==> config.mk <==
export PLATFORM = asap7
export DESIGN_NAME = instr_fetch_unit
export DESIGN_NICKNAME = d
export VERILOG_FILES = /design/src/rtl/instr_fetch_unit.sv
export SDC_FILE = /design/constraint.sdc
export NUM_CORES = 1
export LEC_CHECK = 0
export BUFFER_PORTS_ARGS = -buffer_cell BUFx2_ASAP7_75t_R
export CAP_MARGIN = 5
export CORE_MARGIN = 2
export CORE_UTILIZATION = 60
export CORNER = BC
export DETAILED_ROUTE_END_ITERATION = 7
export PLACE_DENSITY = 0.84
export SETUP_SLACK_MARGIN = 30.0
export SKIP_LAST_GASP = 1
export SYNTH_ARGS = -nofsm -noshare
export SYNTH_HDL_FRONTEND = slang
export SYNTH_SLANG_ARGS = --single-unit
==> constraint.sdc <==
# times in ps, capacitances in fF
create_clock -name CLK -period 255 [get_ports CLK]
set_clock_uncertainty 5 [all_clocks]
set_input_delay 12.75 -clock CLK [delete_from_list [all_inputs] [get_ports CLK]]
set_output_delay 12.75 -clock CLK [all_outputs]
set_load 1 [all_outputs]
==> src/rtl/instr_fetch_unit.sv <==
// Sequential instruction prefetcher for a registered-read ROM, with jump flush.
// Optional starvation counter enabled by defining FETCH_STARVE_CNT_EN.
module instr_fetch_unit #(
  parameter int unsigned ADDR_WIDTH = 8,
  parameter int unsigned DATA_WIDTH = 8,
  parameter int unsigned DEPTH      = 4
) (
  input  logic                  CLK,
  input  logic                  RESETn,
  output logic [ADDR_WIDTH-1:0] ROM_ADDR,
  input  logic [DATA_WIDTH-1:0] ROM_DATA,
  output logic [DATA_WIDTH-1:0] INSTR_DATA,
  output logic [ADDR_WIDTH-1:0] INSTR_ADDR,
  output logic                  INSTR_VALID,
  input  logic                  INSTR_READY,
  input  logic                  JUMP_EN,
  input  logic [ADDR_WIDTH-1:0] JUMP_ADDR,
  output logic [15:0]           STARVE_CNT
);

  localparam int unsigned PW = $clog2(DEPTH);
  localparam int unsigned CW = PW + 1;
  localparam int unsigned OW = CW + 1;

  logic [ADDR_WIDTH-1:0] r_pc;
  logic [ADDR_WIDTH-1:0] r_pend_addr;
  logic                  r_pending;
  logic [DATA_WIDTH-1:0] r_mem_data [DEPTH];
  logic [ADDR_WIDTH-1:0] r_mem_addr [DEPTH];
  logic [PW-1:0]         r_wptr;
  logic [PW-1:0]         r_rptr;
  logic [CW-1:0]         r_count;
  logic                  r_valid;
  logic [DATA_WIDTH-1:0] r_head_data;
  logic [ADDR_WIDTH-1:0] r_head_addr;

  logic [ADDR_WIDTH-1:0] w_rom_addr;
  logic                  w_push;
  logic                  w_pop;
  logic                  w_issue;
  logic [OW-1:0]         w_occ;
  logic [PW-1:0]         w_rptr_nxt;
  logic [CW-1:0]         w_count_left;
  logic [CW-1:0]         w_count_nxt;

  always_comb begin
    w_pop        = r_valid & INSTR_READY & ~JUMP_EN;
    w_push       = r_pending & ~JUMP_EN;
    // Credit check counts the in-flight read so a full buffer can never be overrun.
    w_occ        = OW'(r_count) + OW'(r_pending) - OW'(w_pop);
    w_issue      = w_occ < OW'(DEPTH);
    w_rptr_nxt   = r_rptr + PW'(w_pop);
    w_count_left = r_count - CW'(w_pop);
    w_count_nxt  = w_count_left + CW'(w_push);
    if (!RESETn) begin
      w_rom_addr = '0;
    end else if (JUMP_EN) begin
      w_rom_addr = JUMP_ADDR;
    end else begin
      w_rom_addr = r_pc;
    end
  end

  always_ff @(posedge CLK) begin
    if (!RESETn) begin
      r_pc        <= '0;
      r_pend_addr <= '0;
      r_pending   <= 1'b0;
      r_wptr      <= '0;
      r_rptr      <= '0;
      r_count     <= '0;
      r_valid     <= 1'b0;
      r_head_data <= '0;
      r_head_addr <= '0;
    end else begin
      if (JUMP_EN || w_issue) begin
        r_pc        <= w_rom_addr + ADDR_WIDTH'(1);
        r_pending   <= 1'b1;
        r_pend_addr <= w_rom_addr;
      end else begin
        r_pending   <= 1'b0;
      end

      if (JUMP_EN) begin
        r_wptr  <= '0;
        r_rptr  <= '0;
        r_count <= '0;
        r_valid <= 1'b0;
      end else begin
        if (w_push) begin
          r_mem_data[r_wptr] <= ROM_DATA;
          r_mem_addr[r_wptr] <= r_pend_addr;
          r_wptr             <= r_wptr + PW'(1);
        end
        r_rptr  <= w_rptr_nxt;
        r_count <= w_count_nxt;
        r_valid <= (w_count_nxt != '0);
        // Bypass the incoming word when it lands in an otherwise empty buffer.
        if (w_push && (w_count_left == '0)) begin
          r_head_data <= ROM_DATA;
          r_head_addr <= r_pend_addr;
        end else if (w_count_nxt != '0) begin
          r_head_data <= r_mem_data[w_rptr_nxt];
          r_head_addr <= r_mem_addr[w_rptr_nxt];
        end
      end
    end
  end

  assign ROM_ADDR    = w_rom_addr;
  assign INSTR_DATA  = r_head_data;
  assign INSTR_ADDR  = r_head_addr;
  assign INSTR_VALID = r_valid;

`ifdef FETCH_STARVE_CNT_EN
  logic [15:0] r_starve;

  always_ff @(posedge CLK) begin
    if (!RESETn) begin
      r_starve <= '0;
    end else if (INSTR_READY && !r_valid && (r_starve != 16'hFFFF)) begin
      r_starve <= r_starve + 16'd1;
    end
  end

  assign STARVE_CNT = r_starve;
`else
  assign STARVE_CNT = 16'h0000;
`endif

endmodule

==> impl_metrics.env, run 1 <==
export IMPL_status="finished clean"
export IMPL_diodes=0
export IMPL_rsz0062_at_grt="no"
export IMPL_cts_buffers=9
export IMPL_maxSlewHeadroom_pct=65.1
export IMPL_final_cells=818
export IMPL_drive_gt1_share_pct=32.8
export IMPL_cp_end_kind="flip-flop"
export IMPL_vias=6453
export IMPL_dp_cells=768
export IMPL_yosysSeqAreaShare_pct=35.7
export IMPL_dp_hpwl_um=1320
export IMPL_worst_pin_slew_ps=112
export IMPL_yosys_warnings=1
export IMPL_pin_count=61
export IMPL_die_h_um=16.0
export IMPL_routed_wl_um=1880
export IMPL_synth_distinct_cells=36
export IMPL_grt_pass1_wl_um=2950
export IMPL_critical_path_buf_inv_count=1
export IMPL_hold_path_class="in -> reg"
export IMPL_die_w_um=16.0
export IMPL_power_density_nw_per_um2=17100
export IMPL_clk_pin_slew_ps=23
export IMPL_drt_iter0_markers=156
export IMPL_cts_tree="done"
export IMPL_finalInstanceArea_um2=93.2
export IMPL_worst_path_dominant_cell_family="simple AND/OR/NAND/NOR gates"
export IMPL_fp_dieArea_um2=255
export IMPL_syn_to_final_growth_pct=8.65
export IMPL_utilization_pct=67.5
export IMPL_firstDrtPassIters=4
export IMPL_maxCapViolCount=0
export IMPL_grt_max_degree=51
export IMPL_yosys_area_top_type="DFFHQNx1"
export IMPL_wire_per_inst_um=2.30
export IMPL_crit_type="reg -> reg"
export IMPL_final_min_clock_period_ps=221
export IMPL_max_freq_ghz=4.53
export IMPL_clkPwrFrac_pct=26.1
export IMPL_p_sw_mw=0.438
export IMPL_design_core_area_um2=138
export IMPL_antenna_left=0
export IMPL_yosysMostFrequentCell="DFFHQNx1"
export IMPL_io_buffers=44
export IMPL_filler_cell_count=726
export IMPL_leakage_nw=58.5
export IMPL_setup_tns_ps=0
export IMPL_crit_required_ps=292
export IMPL_clock_sinks=105
export IMPL_slew_violations=0
export IMPL_grt_pass1_vias=5676
export IMPL_crit_fanout=17
export IMPL_ir_drop_mv=5.22
export IMPL_syn_area_um2=85.7
export IMPL_vias_per_cell=7.89
export IMPL_synth_seq_cells=105
export IMPL_ys_async_sr_fraction_pct=0
export IMPL_finalSetupViolCount=0
export IMPL_drc=0
export IMPL_clkLatencyLatePin_ps=51
export IMPL_p_int_mw=1.15
export IMPL_finalCritPeriodShare_pct=86.6
export IMPL_place_congestion=0.579
export IMPL_ctsLongestPathBuffers=2
export IMPL_rows=43
export IMPL_place_area_um2=88.2
export IMPL_pwr_share_seq_pct=50.7
export IMPL_switching_share_pct=27.5
export IMPL_p_comb_share_pct=23.2
export IMPL_synthCells=678
export IMPL_crit_arrival_ps=258
export IMPL_postSynthAreaPerCell_um2=0.126
export IMPL_synth_flop_cell="DFFHQNx1"
export IMPL_htreeDepth=3
export IMPL_synth_area_leaders="DFFHQNx1, AO21x1, BUFx2"
export IMPL_grt_overflow=0
export IMPL_finalHoldViolCount=0
export IMPL_synthTopCellsByCount="DFFHQNx1, AO21x1, BUFx2"
export IMPL_nNetsFinal=748
export IMPL_path_cells="OR2x6 -> OR4x1 -> BUFx3 -> NAND3x1 -> AO221x1 -> AO32x1"
export IMPL_root_buffer="BUFx4"
export IMPL_synth_top_area_share_pct=35.7
export IMPL_start_util_pct=62.2
export IMPL_cp_slowest_cell="DFFHQNx1"
export IMPL_setup_worst_path_start_class="flip-flop"
export IMPL_cp_slowest_stage_delay_ps=53
export IMPL_grtUsageTotal_pct=9.08
## state kept, by name, summed over array words and instances, names as in the netlist
signal	cells
INSTR_DATA	8
r_pend_addr	8
r_pc	8
r_mem_addr	32
INSTR_ADDR	8
r_mem_data	32
INSTR_VALID	1
r_wptr	2
r_rptr	2
r_pending	1
r_count	3
## stage by stage
step | power (mW) | setup WS (ps) | hold WS (ps)
after floorplan | 1.13 | 42.3 | 11.3
after global placement | 1.18 | 30.9 | 30.0
after detailed placement | 1.18 | 24.5 | 30.0
after CTS | 1.59 | 33.3 | 0.106
after global routing | 1.63 | 31.3 | 0.482
final | 1.59 | 34.1 | 1.28
## layout by cell type, fill, tap and decap left out, types with 2 or more instances in the layout
cell type and n:
BUFx3 26, OA211x2 22, OAI21x1 33, OR3x1 21, DFFHQNx1 104, AND3x1 7
AO32x1 16, AO21x1 87, XNOR2x2 7, NAND2x1 41, OR2x2 20, OR4x1 6
BUFx24 2, BUFx2 76, AND2x2 18, BUFx6f 7, AOI21x1 3, XOR2x2 3
INVx1 48, AND4x1 21, AO221x1 32, OA21x2 39, BUFx4 9, NAND3x1 8
TIELOx1 16, NOR2x1 37, AOI211x1 9
## layout make-up
type                            count  area (um2)  area share [%]
Multi-Input combinational cell    440        46.3            49.7
Sequential cell                   105        30.6            32.9
Timing Repair Buffer              107        8.69            9.33
Tap cell                           86        2.51            2.69
Inverter                           49        2.16            2.32
Clock buffer                       13        1.94            2.08
Tie cell                           16       0.700           0.751
Clock inverter                      2       0.190           0.203
## worst register-to-register path, stage delays in order (launching register included)
cell,delay [ps]
DFFHQNx1,53
OR2x6,29
OR4x1,27
BUFx3,26
NAND3x1,25
AO221x1,27
AO32x1,20
## routing by layer
metal  global-route usage [%]  routed length [um]  vias up
M1                          -                   -     2461
M2                       19.3                 618     3472
M3                       19.3                 977      467
M4                       2.88                 220       53
M5                       2.39                  67        0
M6                          0                   0        0
M7                          0                   0        -
## logic make-up after synthesis
logic type	after synthesis	share of synthesized area, %
AO/OA/AOI/OAI	245	31.8
AND/OR/NAND/NOR	185	20.3
buffers and inverters	132	10.2
flip-flops	105	35.7
XOR/XNOR	10	1.87
other	1	0.0510
## power groups by stage
stage / Clock, mW / Sequential, mW / Combinational [mW]
after floorplan: 0 / 0.825 / 0.306
after global placement: 0 / 0.829 / 0.348
after detailed placement: 0 / 0.831 / 0.352
after CTS: 0.417 / 0.807 / 0.364
after global routing: 0.432 / 0.811 / 0.385
final: 0.416 / 0.807 / 0.369
## worst paths after layout
kind	end	cells past startpoint	from	slack (ps)
worst min-delay path	r_mem_data[2][2]	4	ROM_DATA[2]	1
worst min register to register	r_mem_addr[3][0]	2	r_mem_addr[3][0]	39
worst max register to register	INSTR_DATA[2]	6	INSTR_VALID	34
worst max-delay path	INSTR_DATA[2]	6	INSTR_VALID	34
## what timing repair did
item | 4_1_cts | 5_1_grt
pin swaps | 0 | 2
setup endpoints to repair | 3 | 23
setup buffers | 0 | 5
endpoints found under the hold margin | 43 | 9
gates resized for setup | 1 | 1
hold buffers | 26 | 4
Note: power is estimated with default switching activity, not from simulation.
==> inputs of run 2 (changes only) <==
--- a/config.mk
+++ b/config.mk
@@ -8,10 +8,10 @@
 export BUFFER_PORTS_ARGS = -buffer_cell BUFx2_ASAP7_75t_R
 export CAP_MARGIN = 5
 export CORE_MARGIN = 2
-export CORE_UTILIZATION = 60
+export CORE_UTILIZATION = 65
 export CORNER = BC
 export DETAILED_ROUTE_END_ITERATION = 7
-export PLACE_DENSITY = 0.84
+export PLACE_DENSITY = 0.9
 export SETUP_SLACK_MARGIN = 30.0
 export SKIP_LAST_GASP = 1
 export SYNTH_ARGS = -nofsm -noshare
==> constraint.sdc (replaced) <==
# times in ps, capacitances in fF
create_clock -name CLK -period 270 [get_ports CLK]
set_clock_uncertainty 5 [all_clocks]
set_input_delay 13.5 -clock CLK [delete_from_list [all_inputs] [get_ports CLK]]
set_output_delay 13.5 -clock CLK [all_outputs]
set_load 1 [all_outputs]
==> impl_metrics.env, run 2 (same netlist as run 1, synthesis figures left out) <==
export IMPL_crit_required_ps=307
export IMPL_wire_per_inst_um=2.32
export IMPL_status="finished clean"
export IMPL_grt_use_m4_pct=3.24
export IMPL_nNetsFinal=734
export IMPL_grt_pass1_vias=5623
export IMPL_filler_cell_count=636
export IMPL_max_freq_ghz=4.29
export IMPL_grt_overflow=0
export IMPL_die_w_um=15.5
export IMPL_vias=6409
export IMPL_clock_sinks=105
export IMPL_cp_end_kind="flip-flop"
export IMPL_drc=0
export IMPL_dp_hpwl_um=1310
export IMPL_hold_path_startpoint="JUMP_ADDR[6]"
export IMPL_design_core_area_um2=126
export IMPL_m3_usage_pct=18.7
export IMPL_grtUsageTotal_pct=9.15
export IMPL_grt_pass1_wl_um=2890
export IMPL_cts_tree="done"
export IMPL_clkLatencyLatePin_ps=50
export IMPL_drive_gt1_share_pct=31.3
export IMPL_m2_usage_pct=19.8
export IMPL_start_util_pct=68.0
export IMPL_finalSetupViolCount=0
export IMPL_io_buffers=44
export IMPL_maxCapViolCount=0
export IMPL_grt_max_degree=34
export IMPL_timing_rr_start="INSTR_VALID"
export IMPL_final_min_clock_period_ps=233
export IMPL_rsz0062_at_grt="no"
export IMPL_crit_start="INSTR_VALID"
export IMPL_root_buffer="BUFx4"
export IMPL_cts_setup_buffers=0
export IMPL_crit_fanout=17
export IMPL_finalPower_mw=1.45
export IMPL_cts_buffers=9
export IMPL_htreeDepth=3
export IMPL_dp_cells=760
export IMPL_crit_type="reg -> reg"
export IMPL_maxSlewHeadroom_pct=64.6
export IMPL_place_congestion=0.594
export IMPL_whs_ps=2.90
export IMPL_final_cells=801
export IMPL_syn_to_final_growth_pct=6.41
export IMPL_grt_busiest_layer="M2"
export IMPL_top_regs="r_mem_addr x32, r_mem_data x32"
export IMPL_routed_wl_um=1860
export IMPL_fp_dieArea_um2=240
export IMPL_place_area_um2=87.6
export IMPL_die_h_um=15.5
export IMPL_drt_iter0_markers=317
export IMPL_crit_arrival_ps=271
export IMPL_leakage_nw=56.4
export IMPL_firstDrtPassIters=4
export IMPL_rows=41
export IMPL_clk_pin_slew_ps=22
export IMPL_vias_per_cell=8.00
export IMPL_diodes=0
export IMPL_hold_path_class="in -> reg"
export IMPL_ctsLongestPathBuffers=2
export IMPL_finalInstanceArea_um2=91.2
export IMPL_layout_common_cells="DFFHQNx1, AO21x1, BUFx2, INVx1, NAND2x1"
export IMPL_layout_commonest_cell="DFFHQNx1"
export IMPL_ir_drop_mv=4.76
export IMPL_setup_worst_path_start_class="flip-flop"
export IMPL_finalCritPeriodShare_pct=86.4
export IMPL_pin_count=61
export IMPL_setup_tns_ps=0
export IMPL_slew_violations=0
export IMPL_antenna_left=0
export IMPL_finalHoldViolCount=0
export IMPL_power_density_nw_per_um2=15900
export IMPL_worst_pin_slew_ps=113
-- run 2: changes by cell type in the layout (fill, tap and decap cells not counted), moves of 2 or more --
cell and delta:
BUFx6f -5, BUFx2 -4, BUFx3 -4, BUFx12 +2, BUFx24 -2
-- run 2: layer usage --
layer / wire length [um] / part of all wire, % / vias up
M7: 5 / 0.27 / -
M6: 0 / 0 / 2
M5: 69 / 3.7 / 2
M4: 239 / 13 / 64
M3: 927 / 50 / 508
M2: 618 / 33 / 3399
M1: - / - / 2434
-- run 2: area by class of cell --
type / count / area, um2 / share of cell area (%)
Timing Repair Buffer: 93 / 7.25 / 7.94
Clock inverter: 1 / 0.0729 / 0.0799
Tap cell: 82 / 2.39 / 2.62
Sequential cell: 105 / 30.6 / 33.6
Tie cell: 16 / 0.700 / 0.767
Clock buffer: 15 / 1.72 / 1.89
Multi-Input combinational cell: 440 / 46.3 / 50.8
Inverter: 49 / 2.16 / 2.36
-- run 2: critical path, stage by stage, from the launching register on --
cell and delay, ps:
DFFHQNx1 53, OR2x6 28, OA211x2 26, OA21x2 33
OAI21x1 36, BUFx6f 23, AO21x1 16
-- run 2: path summary, 6_finish.rpt --
check                           to  slack (ps)  cells past startpoint
setup / recovery    r_pend_addr[3]          37                      6
hold / removal      r_pend_addr[6]           3                      5
hold reg to reg   r_mem_addr[3][3]          39                      2
setup reg to reg    r_pend_addr[3]          37                      6
-- run 2: repair_timing --
action	4_1_cts	5_1_grt
endpoints found under the hold margin	38	2
hold buffers	23	2
gates resized for setup	0	0
-- run 2: power by group --
part | internal (mW) | switching, mW | total (mW)
combinational | 0.189 | 0.152 | 0.341
sequential | 0.704 | 0.0592 | 0.763
clock | 0.155 | 0.189 | 0.344
-- run 2: per-stage QoR --
stage               setup WS [ps]  utilization (%)
floorplan                    57.3                -
global placement             42.3             69.5
detailed placement           38.3             69.5
CTS                          40.1             72.2
global route                 31.0             72.3
finish                       36.6             72.3
==> inputs of run 3 (changes only) <==
==> constraint.sdc (replaced) <==
# times in ps, capacitances in fF
create_clock -name CLK -period 270 [get_ports CLK]
set_clock_uncertainty 5 [all_clocks]
set_input_delay 54 -clock CLK [delete_from_list [all_inputs] [get_ports CLK]]
set_output_delay 54 -clock CLK [all_outputs]
set_load 1 [all_outputs]
==> impl_metrics.env, run 3 (same netlist as run 1, synthesis figures left out) <==
export IMPL_finalInstanceArea_um2=90.0
export IMPL_cp_end_kind="output pin"
export IMPL_clock_sinks=105
export IMPL_grt_pass1_wl_um=2870
export IMPL_slew_violations=0
export IMPL_finalHoldViolCount=0
export IMPL_dp_hpwl_um=1300
export IMPL_cp_slowest_cell="AO21x1"
export IMPL_drive_gt1_share_pct=29.6
export IMPL_timing_rr_start="r_pending"
export IMPL_vias_per_cell=8.10
export IMPL_grtUsageTotal_pct=9.03
export IMPL_cts_tree="done"
export IMPL_drt_iter0_markers=218
export IMPL_cp_slowest_stage_delay_ps=26
export IMPL_die_w_um=15.5
export IMPL_htreeDepth=3
export IMPL_grt_max_degree=40
export IMPL_grt_pass1_vias=5631
export IMPL_nNetsFinal=716
export IMPL_place_congestion=0.585
export IMPL_dp_cells=767
export IMPL_pre_cts_ws_ps=22.7
export IMPL_crit_fanout=13
export IMPL_max_freq_ghz=4.34
export IMPL_whs_ps=15.8
export IMPL_crit_required_ps=211
export IMPL_crit_arrival_ps=171
export IMPL_setup_tns_ps=0
export IMPL_finalCritPeriodShare_pct=85.3
export IMPL_crit_type="in -> out"
export IMPL_maxCapViolCount=0
export IMPL_firstDrtPassIters=4
export IMPL_clkLatencyLatePin_ps=51
export IMPL_ctsLongestPathBuffers=2
export IMPL_vias=6336
export IMPL_clk_pin_slew_ps=22
export IMPL_final_min_clock_period_ps=230
export IMPL_place_area_um2=88.2
export IMPL_finalPower_mw=1.45
export IMPL_finalSetupViolCount=0
export IMPL_cts_buffers=9
export IMPL_drc=0
export IMPL_grt_overflow=0
export IMPL_die_h_um=15.5
export IMPL_diodes=0
export IMPL_utilization_pct=71.4
export IMPL_power_density_nw_per_um2=16100
export IMPL_syn_to_final_growth_pct=5.02
export IMPL_root_buffer="BUFx4"
export IMPL_antenna_left=0
export IMPL_worst_pin_slew_ps=98.7
export IMPL_layout_common_cells="DFFHQNx1, AO21x1, INVx1, BUFx2, NAND2x1"
export IMPL_fp_dieArea_um2=240
export IMPL_filler_cell_count=595
export IMPL_hold_path_startpoint="ROM_DATA[7]"
export IMPL_wire_per_inst_um=2.32
export IMPL_ir_drop_mv=5.26
export IMPL_layout_commonest_cell="DFFHQNx1"
export IMPL_path_cells="BUFx2 -> INVx2 -> BUFx3 -> AO21x1 -> INVx1 -> BUFx2"
export IMPL_worst_slack_ps=39.8
export IMPL_final_cells=782
export IMPL_crit_start="RESETn"
export IMPL_top_regs="r_mem_addr x32, r_mem_data x32"
export IMPL_maxSlewHeadroom_pct=69.2
export IMPL_routed_wl_um=1810
export IMPL_leakage_nw=55.9
export IMPL_cpMostUsedCell="BUFx2"
export IMPL_rsz0062_at_grt="no"
export IMPL_io_buffers=44
export IMPL_setup_worst_path_start_class="input pin"
export IMPL_start_util_pct=68.0
export IMPL_rows=41
export IMPL_pin_count=61
export IMPL_design_core_area_um2=126
export IMPL_status="finished clean"
export IMPL_cts_hold_buffers_added=0
export IMPL_hold_path_class="in -> reg"
run 3: changes by cell type in the layout (fill, tap and decap cells not counted), sizes merged:
| cell | previous run | this run |
|---|---|---|
| INV | 50 | 52 |
| BUF | 108 | 87 |
run 3: report_power, final:
group          total [mW]  internal [mW]  switching (mW)  leakage [nW]
clock network       0.353          0.150           0.203          1.47
registers           0.763          0.704          0.0591          15.7
logic               0.335          0.184           0.151          38.7
run 3: path summary, 6_finish.rpt:
path	endpoint	slack, ps	cells past startpoint
hold reg to reg	r_mem_addr[0][0]	38	2
setup / recovery	ROM_ADDR[4]	40	6
setup reg to reg	r_mem_addr[1][0]	49	5
hold / removal	r_mem_data[1][7]	16	2
run 3: repair_timing:
item / CTS / global route
setup buffers: 0 / 0
endpoints found under the setup margin: 0 / 1
gates resized for setup: 0 / 3
run 3: layout make-up:
class	instances	area, um2	area share [%]
Multi-Input combinational cell	440	46.3	51.5
Sequential cell	105	30.6	34.0
Timing Repair Buffer	75	6.02	6.69
Tap cell	82	2.39	2.66
Inverter	49	2.17	2.41
Clock buffer	12	1.55	1.72
Tie cell	16	0.700	0.777
Clock inverter	3	0.262	0.291
run 3: routing by layer:
metal	up-vias	global-route usage, %	wire length, um
M7	-	0	0
M6	0	0	0
M5	0	2.61	62
M4	56	2.75	223
M3	486	18.8	935
M2	3397	19.6	591
M1	2397	-	-
run 3: critical path, delay by kind of cell:
kind	cells	cell delay (ps)
buffers and inverters	5	89
AOI/OAI and AO/OA	1	26
